--- config.mk ---
export PLATFORM = asap7
export DESIGN_NAME = mem_port_arbiter
export DESIGN_NICKNAME = d
export VERILOG_FILES = /design/src/rtl/maips_mem_pkg.sv /design/src/rtl/mem_arb_pick.sv /design/src/rtl/mem_port_arbiter.sv
export SDC_FILE = /design/constraint.sdc
export NUM_CORES = 1
export LEC_CHECK = 0
export BUFFER_PORTS_ARGS = -buffer_cell BUFx4_ASAP7_75t_R
export CELL_PAD_IN_SITES_DETAIL_PLACEMENT = 0
export CELL_PAD_IN_SITES_GLOBAL_PLACEMENT = 1
export CORE_ASPECT_RATIO = 0.8
export CORE_MARGIN = 2
export CORE_UTILIZATION = 33
export CORNER = TC
export DETAILED_ROUTE_END_ITERATION = 8
export GPL_ROUTABILITY_DRIVEN = 0
export PLACE_DENSITY_LB_ADDON = 0.1
export SETUP_SLACK_MARGIN = 40.0
export SLEW_MARGIN = 0
export SYNTH_ARGS = -nofsm -noshare
export SYNTH_HDL_FRONTEND = slang
export SYNTH_HIERARCHICAL = 1
export SYNTH_MINIMUM_KEEP_SIZE = 0
export SYNTH_SLANG_ARGS = --single-unit
export TNS_END_PERCENT = 50
--- constraint.sdc ---
# times in ps, capacitances in fF
create_clock -name clk -period 286 [get_ports clk]
set_clock_uncertainty 5 [all_clocks]
set_input_delay 28.6 -clock clk [delete_from_list [all_inputs] [get_ports clk]]
set_output_delay 28.6 -clock clk [all_outputs]
set_load 1 [all_outputs]
--- src/rtl/maips_mem_pkg.sv ---
// Shared types for the unified-memory port arbiter and the fetch stage.
package maips_mem_pkg;

  typedef enum logic [1:0] {
    StIdle,
    StWaitAck,
    StWaitResp
  } arb_state_t;

  typedef enum logic [1:0] {
    OwnNone,
    OwnI,
    OwnD
  } arb_owner_t;

  localparam logic [31:0] ResetVector = 32'h0040_0000;

endpackage

--- src/rtl/mem_arb_pick.sv ---
// Grant decision between fetch and data, bounding how long fetch can be starved by data.
module mem_arb_pick #(
  parameter int unsigned MAX_DATA_BURST = 4,
  parameter int unsigned CntW           = 3
) (
  input  logic            i_req_eff_i,
  input  logic            d_req_i,
  input  logic [CntW-1:0] starve_cnt_i,
  output logic            grant_i_o,
  output logic            grant_d_o,
  output logic [CntW-1:0] starve_cnt_o
);

  localparam logic [CntW-1:0] MaxCnt = CntW'(MAX_DATA_BURST);

  always_comb begin
    grant_i_o    = 1'b0;
    grant_d_o    = 1'b0;
    starve_cnt_o = starve_cnt_i;
    if (d_req_i && (!i_req_eff_i || (starve_cnt_i < MaxCnt))) begin
      grant_d_o = 1'b1;
      if (!i_req_eff_i) begin
        starve_cnt_o = '0;
      end else if (starve_cnt_i < MaxCnt) begin
        starve_cnt_o = starve_cnt_i + CntW'(1);
      end
    end else if (i_req_eff_i) begin
      grant_i_o    = 1'b1;
      starve_cnt_o = '0;
    end
  end

endmodule

--- src/rtl/mem_port_arbiter.sv ---
// Serialises fetch and data accesses onto one single-ported memory, one transaction in flight.
module mem_port_arbiter
  import maips_mem_pkg::*;
#(
  parameter int unsigned MAX_DATA_BURST = 4,
  parameter int unsigned ADDR_W         = 32
) (
  input  logic              clk,
  input  logic              reset,
  input  logic              i_req,
  input  logic [ADDR_W-1:0] i_addr,
  input  logic              i_cancel,
  output logic [31:0]       i_rdata,
  output logic              i_done,
  input  logic              d_req,
  input  logic              d_we,
  input  logic [3:0]        d_be,
  input  logic [ADDR_W-1:0] d_addr,
  input  logic [31:0]       d_wdata,
  output logic [31:0]       d_rdata,
  output logic              d_done,
  output logic              m_req,
  output logic              m_we,
  output logic [3:0]        m_be,
  output logic [ADDR_W-1:0] m_addr,
  output logic [31:0]       m_wdata,
  input  logic              m_ack,
  input  logic              m_rvalid,
  input  logic [31:0]       m_rdata
);

  localparam int unsigned CntW = $clog2(MAX_DATA_BURST + 1);

  arb_state_t        state_q, state_d;
  arb_owner_t        owner_q, owner_d;
  logic [CntW-1:0]   starve_q, starve_d, starve_pick;
  logic              drop_q, drop_d;
  logic              m_we_q, m_we_d;
  logic [3:0]        m_be_q, m_be_d;
  logic [ADDR_W-1:0] m_addr_q, m_addr_d;
  logic [31:0]       m_wdata_q, m_wdata_d;
  logic              i_req_eff, grant_i, grant_d;

  assign i_req_eff = i_req && !i_cancel;

  mem_arb_pick #(
    .MAX_DATA_BURST(MAX_DATA_BURST),
    .CntW          (CntW)
  ) u_pick (
    .i_req_eff_i (i_req_eff),
    .d_req_i     (d_req),
    .starve_cnt_i(starve_q),
    .grant_i_o   (grant_i),
    .grant_d_o   (grant_d),
    .starve_cnt_o(starve_pick)
  );

  always_comb begin
    state_d   = state_q;
    owner_d   = owner_q;
    starve_d  = starve_q;
    drop_d    = drop_q;
    m_we_d    = m_we_q;
    m_be_d    = m_be_q;
    m_addr_d  = m_addr_q;
    m_wdata_d = m_wdata_q;
    unique case (state_q)
      StIdle: begin
        starve_d = starve_pick;
        if (grant_d) begin
          state_d   = StWaitAck;
          owner_d   = OwnD;
          m_we_d    = d_we;
          m_be_d    = d_be;
          m_addr_d  = d_addr;
          m_wdata_d = d_wdata;
        end else if (grant_i) begin
          state_d   = StWaitAck;
          owner_d   = OwnI;
          m_we_d    = 1'b0;
          m_be_d    = 4'b0000;
          m_addr_d  = i_addr;
          m_wdata_d = '0;
        end
      end
      StWaitAck: begin
        if (m_ack) state_d = StWaitResp;
      end
      StWaitResp: begin
        if (m_rvalid) begin
          state_d = StIdle;
          owner_d = OwnNone;
        end
      end
      default: begin
        state_d = StIdle;
        owner_d = OwnNone;
      end
    endcase
    // A redirected fetch still finishes on the bus; only its done pulse is hidden.
    if (state_q != StIdle && owner_q == OwnI && i_cancel) drop_d = 1'b1;
    if (state_d == StIdle) drop_d = 1'b0;
  end

  always_ff @(posedge clk or negedge reset) begin
    if (!reset) begin
      state_q   <= StIdle;
      owner_q   <= OwnNone;
      starve_q  <= '0;
      drop_q    <= 1'b0;
      m_we_q    <= 1'b0;
      m_be_q    <= 4'b0000;
      m_addr_q  <= '0;
      m_wdata_q <= '0;
    end else begin
      state_q   <= state_d;
      owner_q   <= owner_d;
      starve_q  <= starve_d;
      drop_q    <= drop_d;
      m_we_q    <= m_we_d;
      m_be_q    <= m_be_d;
      m_addr_q  <= m_addr_d;
      m_wdata_q <= m_wdata_d;
    end
  end

  assign m_req   = (state_q == StWaitAck);
  assign m_we    = m_we_q;
  assign m_be    = m_be_q;
  assign m_addr  = m_addr_q;
  assign m_wdata = m_wdata_q;

  assign i_done  = m_rvalid && (state_q == StWaitResp) && (owner_q == OwnI) && !drop_q && !i_cancel;
  assign d_done  = m_rvalid && (state_q == StWaitResp) && (owner_q == OwnD);
  assign i_rdata = m_rdata;
  assign d_rdata = m_rdata;

endmodule

==> results.py, run 1 <==
metrics = {
    "die": {
        "placementRows": 44,
        "die_x_um": 19.06,
        "core_area_um2": 178.3,
        "die_h_um": 16.05,
        "initial_utilization": 0.3359,
        "pin_count": 276,
        "die_area_um2": 306.0,
    },
    "critical_path": {
        "cp_max_fo": 3,
        "crit_chain": "BUFx6f > AND3x1 > AND5x1 > BUFx4f",
        "critPathMaxStageDelay_ps": 69,
        "critPathKind": "flip-flop to output port",
        "cp_slowest_cell": "DFFASRHQNx1",
        "endpoint_kind": "output port",
        "cp.required_ps": 252,
        "arrival_ps": 242,
        "cp-start-kind": "flip-flop",
    },
    "routing": {
        "postRouteAntennaNets": 0,
        "drt_wl_total_um": 1808,
        "viasPerCell": 6.047,
        "vias": 5412,
        "drt-pass1-iter-count": 4,
        "drc": 0,
        "wire_per_inst_um": 2.020,
        "drt_iter0_markers": 120,
    },
    "timing": {
        "period_share": 0.9647,
        "rsz0062_at_grt": "yes",
        "final-setup-viol-count": 0,
        "max_freq_ghz": 3.624,
        "slew_headroom": 0.1095,
        "setup_ws_ps": 10.09,
        "whs_ps": -3.064,
        "tightest_slew_ps": 285.0,
        "finalCriticalPeriod_ps": 275.9,
        "hold_viol_final": 1,
        "final_max_slew_viol_count": 0,
    },
    "finish": {
        "syn_to_final_growth_pct": 55.71,
        "antennaDiodeCount": 0,
        "fin_nets": 943,
        "drive_gt1_frac": 0.5130,
        "fill_cells": 968,
        "final_area_um2": 93.28,
        "finalNonFillerCells": 895,
    },
    "global_route": {
        "gr-usage-all-layers": 0.06669,
        "grt_max_degree": 78,
        "grt_pass1_vias": 4799,
        "grt_pass1_wl_um": 2599,
        "grt-ovfl-total": 0,
    },
    "yosys": {
        "synth_comb_area_leader": "compound AO/OA/AOI/OAI gates",
        "syn-mean-instance-area_um2": 0.1305,
        "synth.area.top_cells": "DFFASRHQNx1, BUFx2, INVx1",
        "synth_cell_types": 23,
        "async_flop_share": 1.000,
        "synth_area_leader_cell": "DFFASRHQNx1",
        "synth_compound_area_frac": 0.2312,
        "ys.flop_type": "DFFASRHQNx1",
        "synth.top_cell.area_share": 0.4872,
        "synth_adder_area_share": 0,
        "synth_top_cells_by_count": "INVx1, BUFx2, DFFASRHQNx1, AO32x1, OA211x2",
        "ys_ff_latch": 77,
        "yosysWarnings": 33,
        "netlist_area_um2": 59.91,
        "synth-simple-area-share": 0.07374,
        "yosysSeqAreaShare": 0.4872,
        "netlist_instances": 459,
        "synthXorXnorAreaFrac": 0.002677,
        "synth.most_common_cell": "INVx1",
    },
    "power_and_ir_drop": {
        "irDropWorstVdd_v": 0.004814,
        "leakage_uw": 0.07278,
        "power_density_mw_per_mm2": 18580,
        "pwr-share-clk": 0.105,
        "p_comb_frac": 0.544,
        "switching_share": 0.3377,
        "intPower_uw": 1148,
        "p_sw_uw": 585.1,
        "pwr-share-seq": 0.351,
        "total_power_uw": 1733,
    },
    "clocking": {
        "cts_root_buffer": "BUFx4",
        "clockBufferDepth": 2,
        "numCtsBuffers": 9,
        "cts.sinks": 77,
        "htree_num_levels": 3,
        "cts_tree": "done",
        "worstSkewPairLatency_ps": 64,
        "clk_pin_slew_ps": 26,
    },
    "run": {
        "drv_cap": 0,
    },
    "placed_design": {
        "placed_area_um2": 78.66,
        "pre_cts_ws_ps": 9.677,
        "place_inst": 724,
        "hpwlAfterDp_um": 1246,
        "io_buffers": 179,
    },
    "outcome": {
        "violations": "negative hold slack",
        "status": "complete, but fails checks",
    },
    "hold_path": {
        "min_path_type": "primary input to asynchronous set/reset pin",
    },
}
## worst max-delay path: cells and delay by family, from the launching register on
family | cells | cell delay [ps]
simple gates | 2 | 66
buf+inv | 2 | 42
flops | 1 | 69
## placed cells by master (no fill, tap or decap), drive strengths merged, types with 2 or more instances in the layout
| cell | netlist | layout |
|---|---|---|
| AOI21 | 32 | 32 |
| OA21 | 2 | 2 |
| INV | 117 | 123 |
| AND3 | 8 | 8 |
| AO32 | 41 | 41 |
| BUF | 92 | 358 |
| NAND2 | 34 | 34 |
| NOR2 | 2 | 2 |
| OAI21 | 2 | 2 |
| TIEHI | 1 | 77 |
| OA211 | 35 | 35 |
| DFFASRHQN | 77 | 77 |
| AO21 | 9 | 9 |
| AND2 | 4 | 4 |
## metal layers
layer | GRT usage | share of wire | wire length [um] | up-vias
M7 | 0 | 0 | 0 | -
M6 | 0.002014 | 0.0017 | 3 | 0
M5 | 0.03603 | 0.087 | 158 | 30
M4 | 0.03417 | 0.10 | 182 | 181
M3 | 0.1192 | 0.45 | 813 | 333
M2 | 0.1390 | 0.36 | 650 | 2838
M1 | - | - | - | 2030
## sequential cells by signal, indices dropped and copies added (netlist names)
name and cells:
drop_q 1, state_q 2, m_be 4, m_addr 32, m_wdata 32, owner_q 2, starve_q 3, m_we 1
## logic make-up after synthesis
kind of cell,Yosys count
AOI/OAI and AO/OA,121
buffers and inverters,209
other,1
xor gates and xnor gates,1
and+or+nand+nor,50
DFF,77
## worst paths after layout
| kind | to | from | cells after the start | slack [ps] |
|---|---|---|---|---|
| min in group clk | m_addr[4] | d_addr[4] | 4 | 4 |
| max reg2reg | m_addr[6] | state_q[1] | 6 | 14 |
| min reg2reg | m_addr[6] | m_addr[6] | 1 | 52 |
| max in group asynchronous | drop_q | reset | 3 | 183 |
| max | i_done | state_q[0] | 4 | 10 |
| min | m_wdata[9] | reset | 3 | -3 |
## power by group through the flow
stage	Combinational, uW	Sequential [uW]	Clock (uW)
after global placement	785	618	0
after floorplan	454	611	0
final	942	608	182
after CTS	853	610	189
after global routing	996	618	200
after detailed placement	788	620	0
## final cells by class
type                       instances  area, um^2  share of cell area
clock inverter                     6      0.4811            0.005158
multi-input combinational        172       18.55              0.1988
tie                               77       3.368             0.03611
inverter                         117       5.190             0.05564
tap                               88       2.566             0.02751
sequential                        77       29.19              0.3129
clock buffer                       9      0.9185            0.009847
timing repair buffer             349       33.02              0.3540
## metrics by stage
step             util  setup TNS (ps)  hold slack [ps]
3_3_place_gp   0.4411               0            52.23
3_5_place_dp   0.4411               0            52.23
4_1_cts        0.4743               0          0.07158
5_1_grt        0.5231          -3.297          0.03614
2_1_floorplan       -               0            2.437
6_report       0.5231               0           -3.064
## what timing repair did
item                                   in CTS  in global routing
cloned                                      5                  3
hold buffers                               40                 86
setup buffers                               9                 13
endpoints found under the hold margin      65                 65
setup endpoints to repair                  72                 73
gates resized for setup                    15                 28
pin swaps                                  10                 44
(Power assumes the default switching activity.)
==> run 2: changes to the inputs <==
==> constraint.sdc (replaced) <==
# times in ps, capacitances in fF
create_clock -name clk -period 300 [get_ports clk]
set_clock_uncertainty 5 [all_clocks]
set_input_delay 30 -clock clk [delete_from_list [all_inputs] [get_ports clk]]
set_output_delay 30 -clock clk [all_outputs]
set_load 1 [all_outputs]
==> results.py, run 2 (same netlist as run 1, synthesis figures left out) <==
metrics = {
    "outcome": {
        "status": "complete, but fails checks",
        "violations": "negative hold slack",
    },
    "power_and_ir_drop": {
        "irDropWorstVdd_v": 0.004531,
        "power_density_mw_per_mm2": 18110,
        "leakage_uw": 0.06895,
    },
    "global_route": {
        "gr-usage-all-layers": 0.06434,
        "grt-ovfl-total": 0,
        "grt_pass1_vias": 4628,
        "grt_max_degree": 78,
        "grt_pass1_wl_um": 2504,
    },
    "timing": {
        "final_max_slew_viol_count": 0,
        "finalCriticalPeriod_ps": 280.9,
        "max_freq_ghz": 3.559,
        "fin_setup_tns_ps": 0,
        "hold_viol_final": 2,
        "tightest_slew_ps": 218.1,
        "rsz0062_at_grt": "yes",
        "final-setup-viol-count": 0,
        "period_share": 0.9365,
        "whs_ps": -3.684,
        "slew_headroom": 0.3185,
    },
    "routing": {
        "m2_length_um": 645,
        "wl_m3_um": 767,
        "drt_wl_total_um": 1724,
        "viasPerCell": 6.119,
        "vias": 5140,
        "wl_m4_um": 164,
        "drt_iter0_markers": 145,
        "wire_per_inst_um": 2.052,
        "postRouteAntennaNets": 0,
        "drc": 0,
        "drt-pass1-iter-count": 4,
    },
    "finish": {
        "final_area_um2": 89.27,
        "seqCellArea_um2": 29.19,
        "antennaDiodeCount": 0,
        "fill_cells": 976,
        "multi_input_area_um2": 18.49,
        "fin_nets": 887,
        "final_cell_mix": "BUFx4, INVx1, DFFASRHQNx1, TIEHIx1, BUFx2",
        "finish.utilization": 0.5006,
        "drive_gt1_frac": 0.4761,
        "final_common_cell": "BUFx4",
        "finalNonFillerCells": 840,
        "syn_to_final_growth_pct": 49.01,
    },
    "critical_path": {
        "reg2reg_to": "m_addr[1]",
        "cp_max_fo": 4,
        "rr_worst_depth": 8,
        "reg2reg_slack_ps": 19,
        "cp-start-kind": "flip-flop",
        "crit_path_end": "m_addr[1]",
        "endpoint_kind": "flip-flop",
        "worstSetupStartpoint": "starve_q[2]",
        "crit-reg2reg-launch": "starve_q[2]",
        "critPathKind": "flip-flop to flip-flop",
        "arrival_ps": 322,
        "cp.required_ps": 341,
    },
    "clocking": {
        "cts_tree": "done",
        "worstSkewPairLatency_ps": 65,
        "clk_pin_slew_ps": 25,
        "clockBufferDepth": 2,
        "htree_num_levels": 3,
        "cts.sinks": 77,
        "numCtsBuffers": 9,
        "cts_root_buffer": "BUFx4",
    },
    "placed_design": {
        "place_inst": 726,
        "io_buffers": 179,
        "hpwlAfterDp_um": 1243,
        "placed_area_um2": 78.78,
    },
    "die": {
        "die_area_um2": 306.0,
        "placementRows": 44,
        "core_area_um2": 178.3,
        "die_h_um": 16.05,
        "die_x_um": 19.06,
        "initial_utilization": 0.3359,
        "pin_count": 276,
    },
    "hold_path": {
        "min_path_type": "primary input to asynchronous set/reset pin",
    },
    "run": {
        "drv_cap": 0,
    },
}
[run 2: metrics by stage]
step                total power (uW)  worst slack, ps
floorplan                       1015            33.06
global placement                1337            17.93
detailed placement              1342            11.79
CTS                             1565            21.43
global route                    1691            10.95
finish                          1617            19.06
[run 2: power breakdown]
part / switching [uW] / leakage [uW] / internal [uW]
clock network: 111 / 0.00187 / 76.2
registers: 74.8 / 0.0135 / 505
logic: 358 / 0.0536 / 493
total: 544 / 0.0689 / 1070
[run 2: final cells by class]
| cell class | instances | share of cell area |
|---|---|---|
| sequential | 77 | 0.3270 |
| tie | 77 | 0.03773 |
| inverter | 117 | 0.05814 |
| multi-input combinational | 172 | 0.2071 |
| timing repair buffer | 293 | 0.3235 |
| clock buffer | 11 | 0.01307 |
| clock inverter | 5 | 0.004736 |
| tap | 88 | 0.02874 |
[run 2: worst max-delay path, cell delays in order (launching register included)]
cell and delay [ps]:
DFFASRHQNx1 62, INVx2 13, BUFx3 21, OA21x2 26
OA211x2 39, BUFx6f 23, BUFx2 22, OA211x2 37
AOI21x1 13
[run 2: worst min path at each step]
stage | startpoint | end | slack, ps | depth (start not counted)
after floorplan | reset | drop_q | 4 | 0
after global placement | m_addr[10] | m_addr[10] | 53 | 1
after detailed placement | m_addr[22] | m_addr[22] | 53 | 1
after CTS | d_addr[18] | m_addr[18] | 0.9 | 4
after global routing | i_addr[1] | m_addr[1] | 0.1 | 4
final | reset | m_wdata[8] | -4 | 2
[run 2: per-layer routing]
layer,GRT usage,up-vias,share of wire
M1,-,1919,-
M2,0.1310,2688,0.37
M3,0.1164,323,0.44
M4,0.03328,196,0.095
M5,0.03655,14,0.084
M6,0.001208,0,0.00058
M7,0,-,0
[run 2: what timing repair did]
action / 4_1_cts / 5_1_grt
setup buffers: 9 / 12
pin swaps: 2 / 4
gates cloned: 1 / 5
endpoints found under the setup margin: 46 / 73
endpoints found under the hold margin: 60 / 25
resized for setup: 9 / 23
hold buffers: 40 / 31
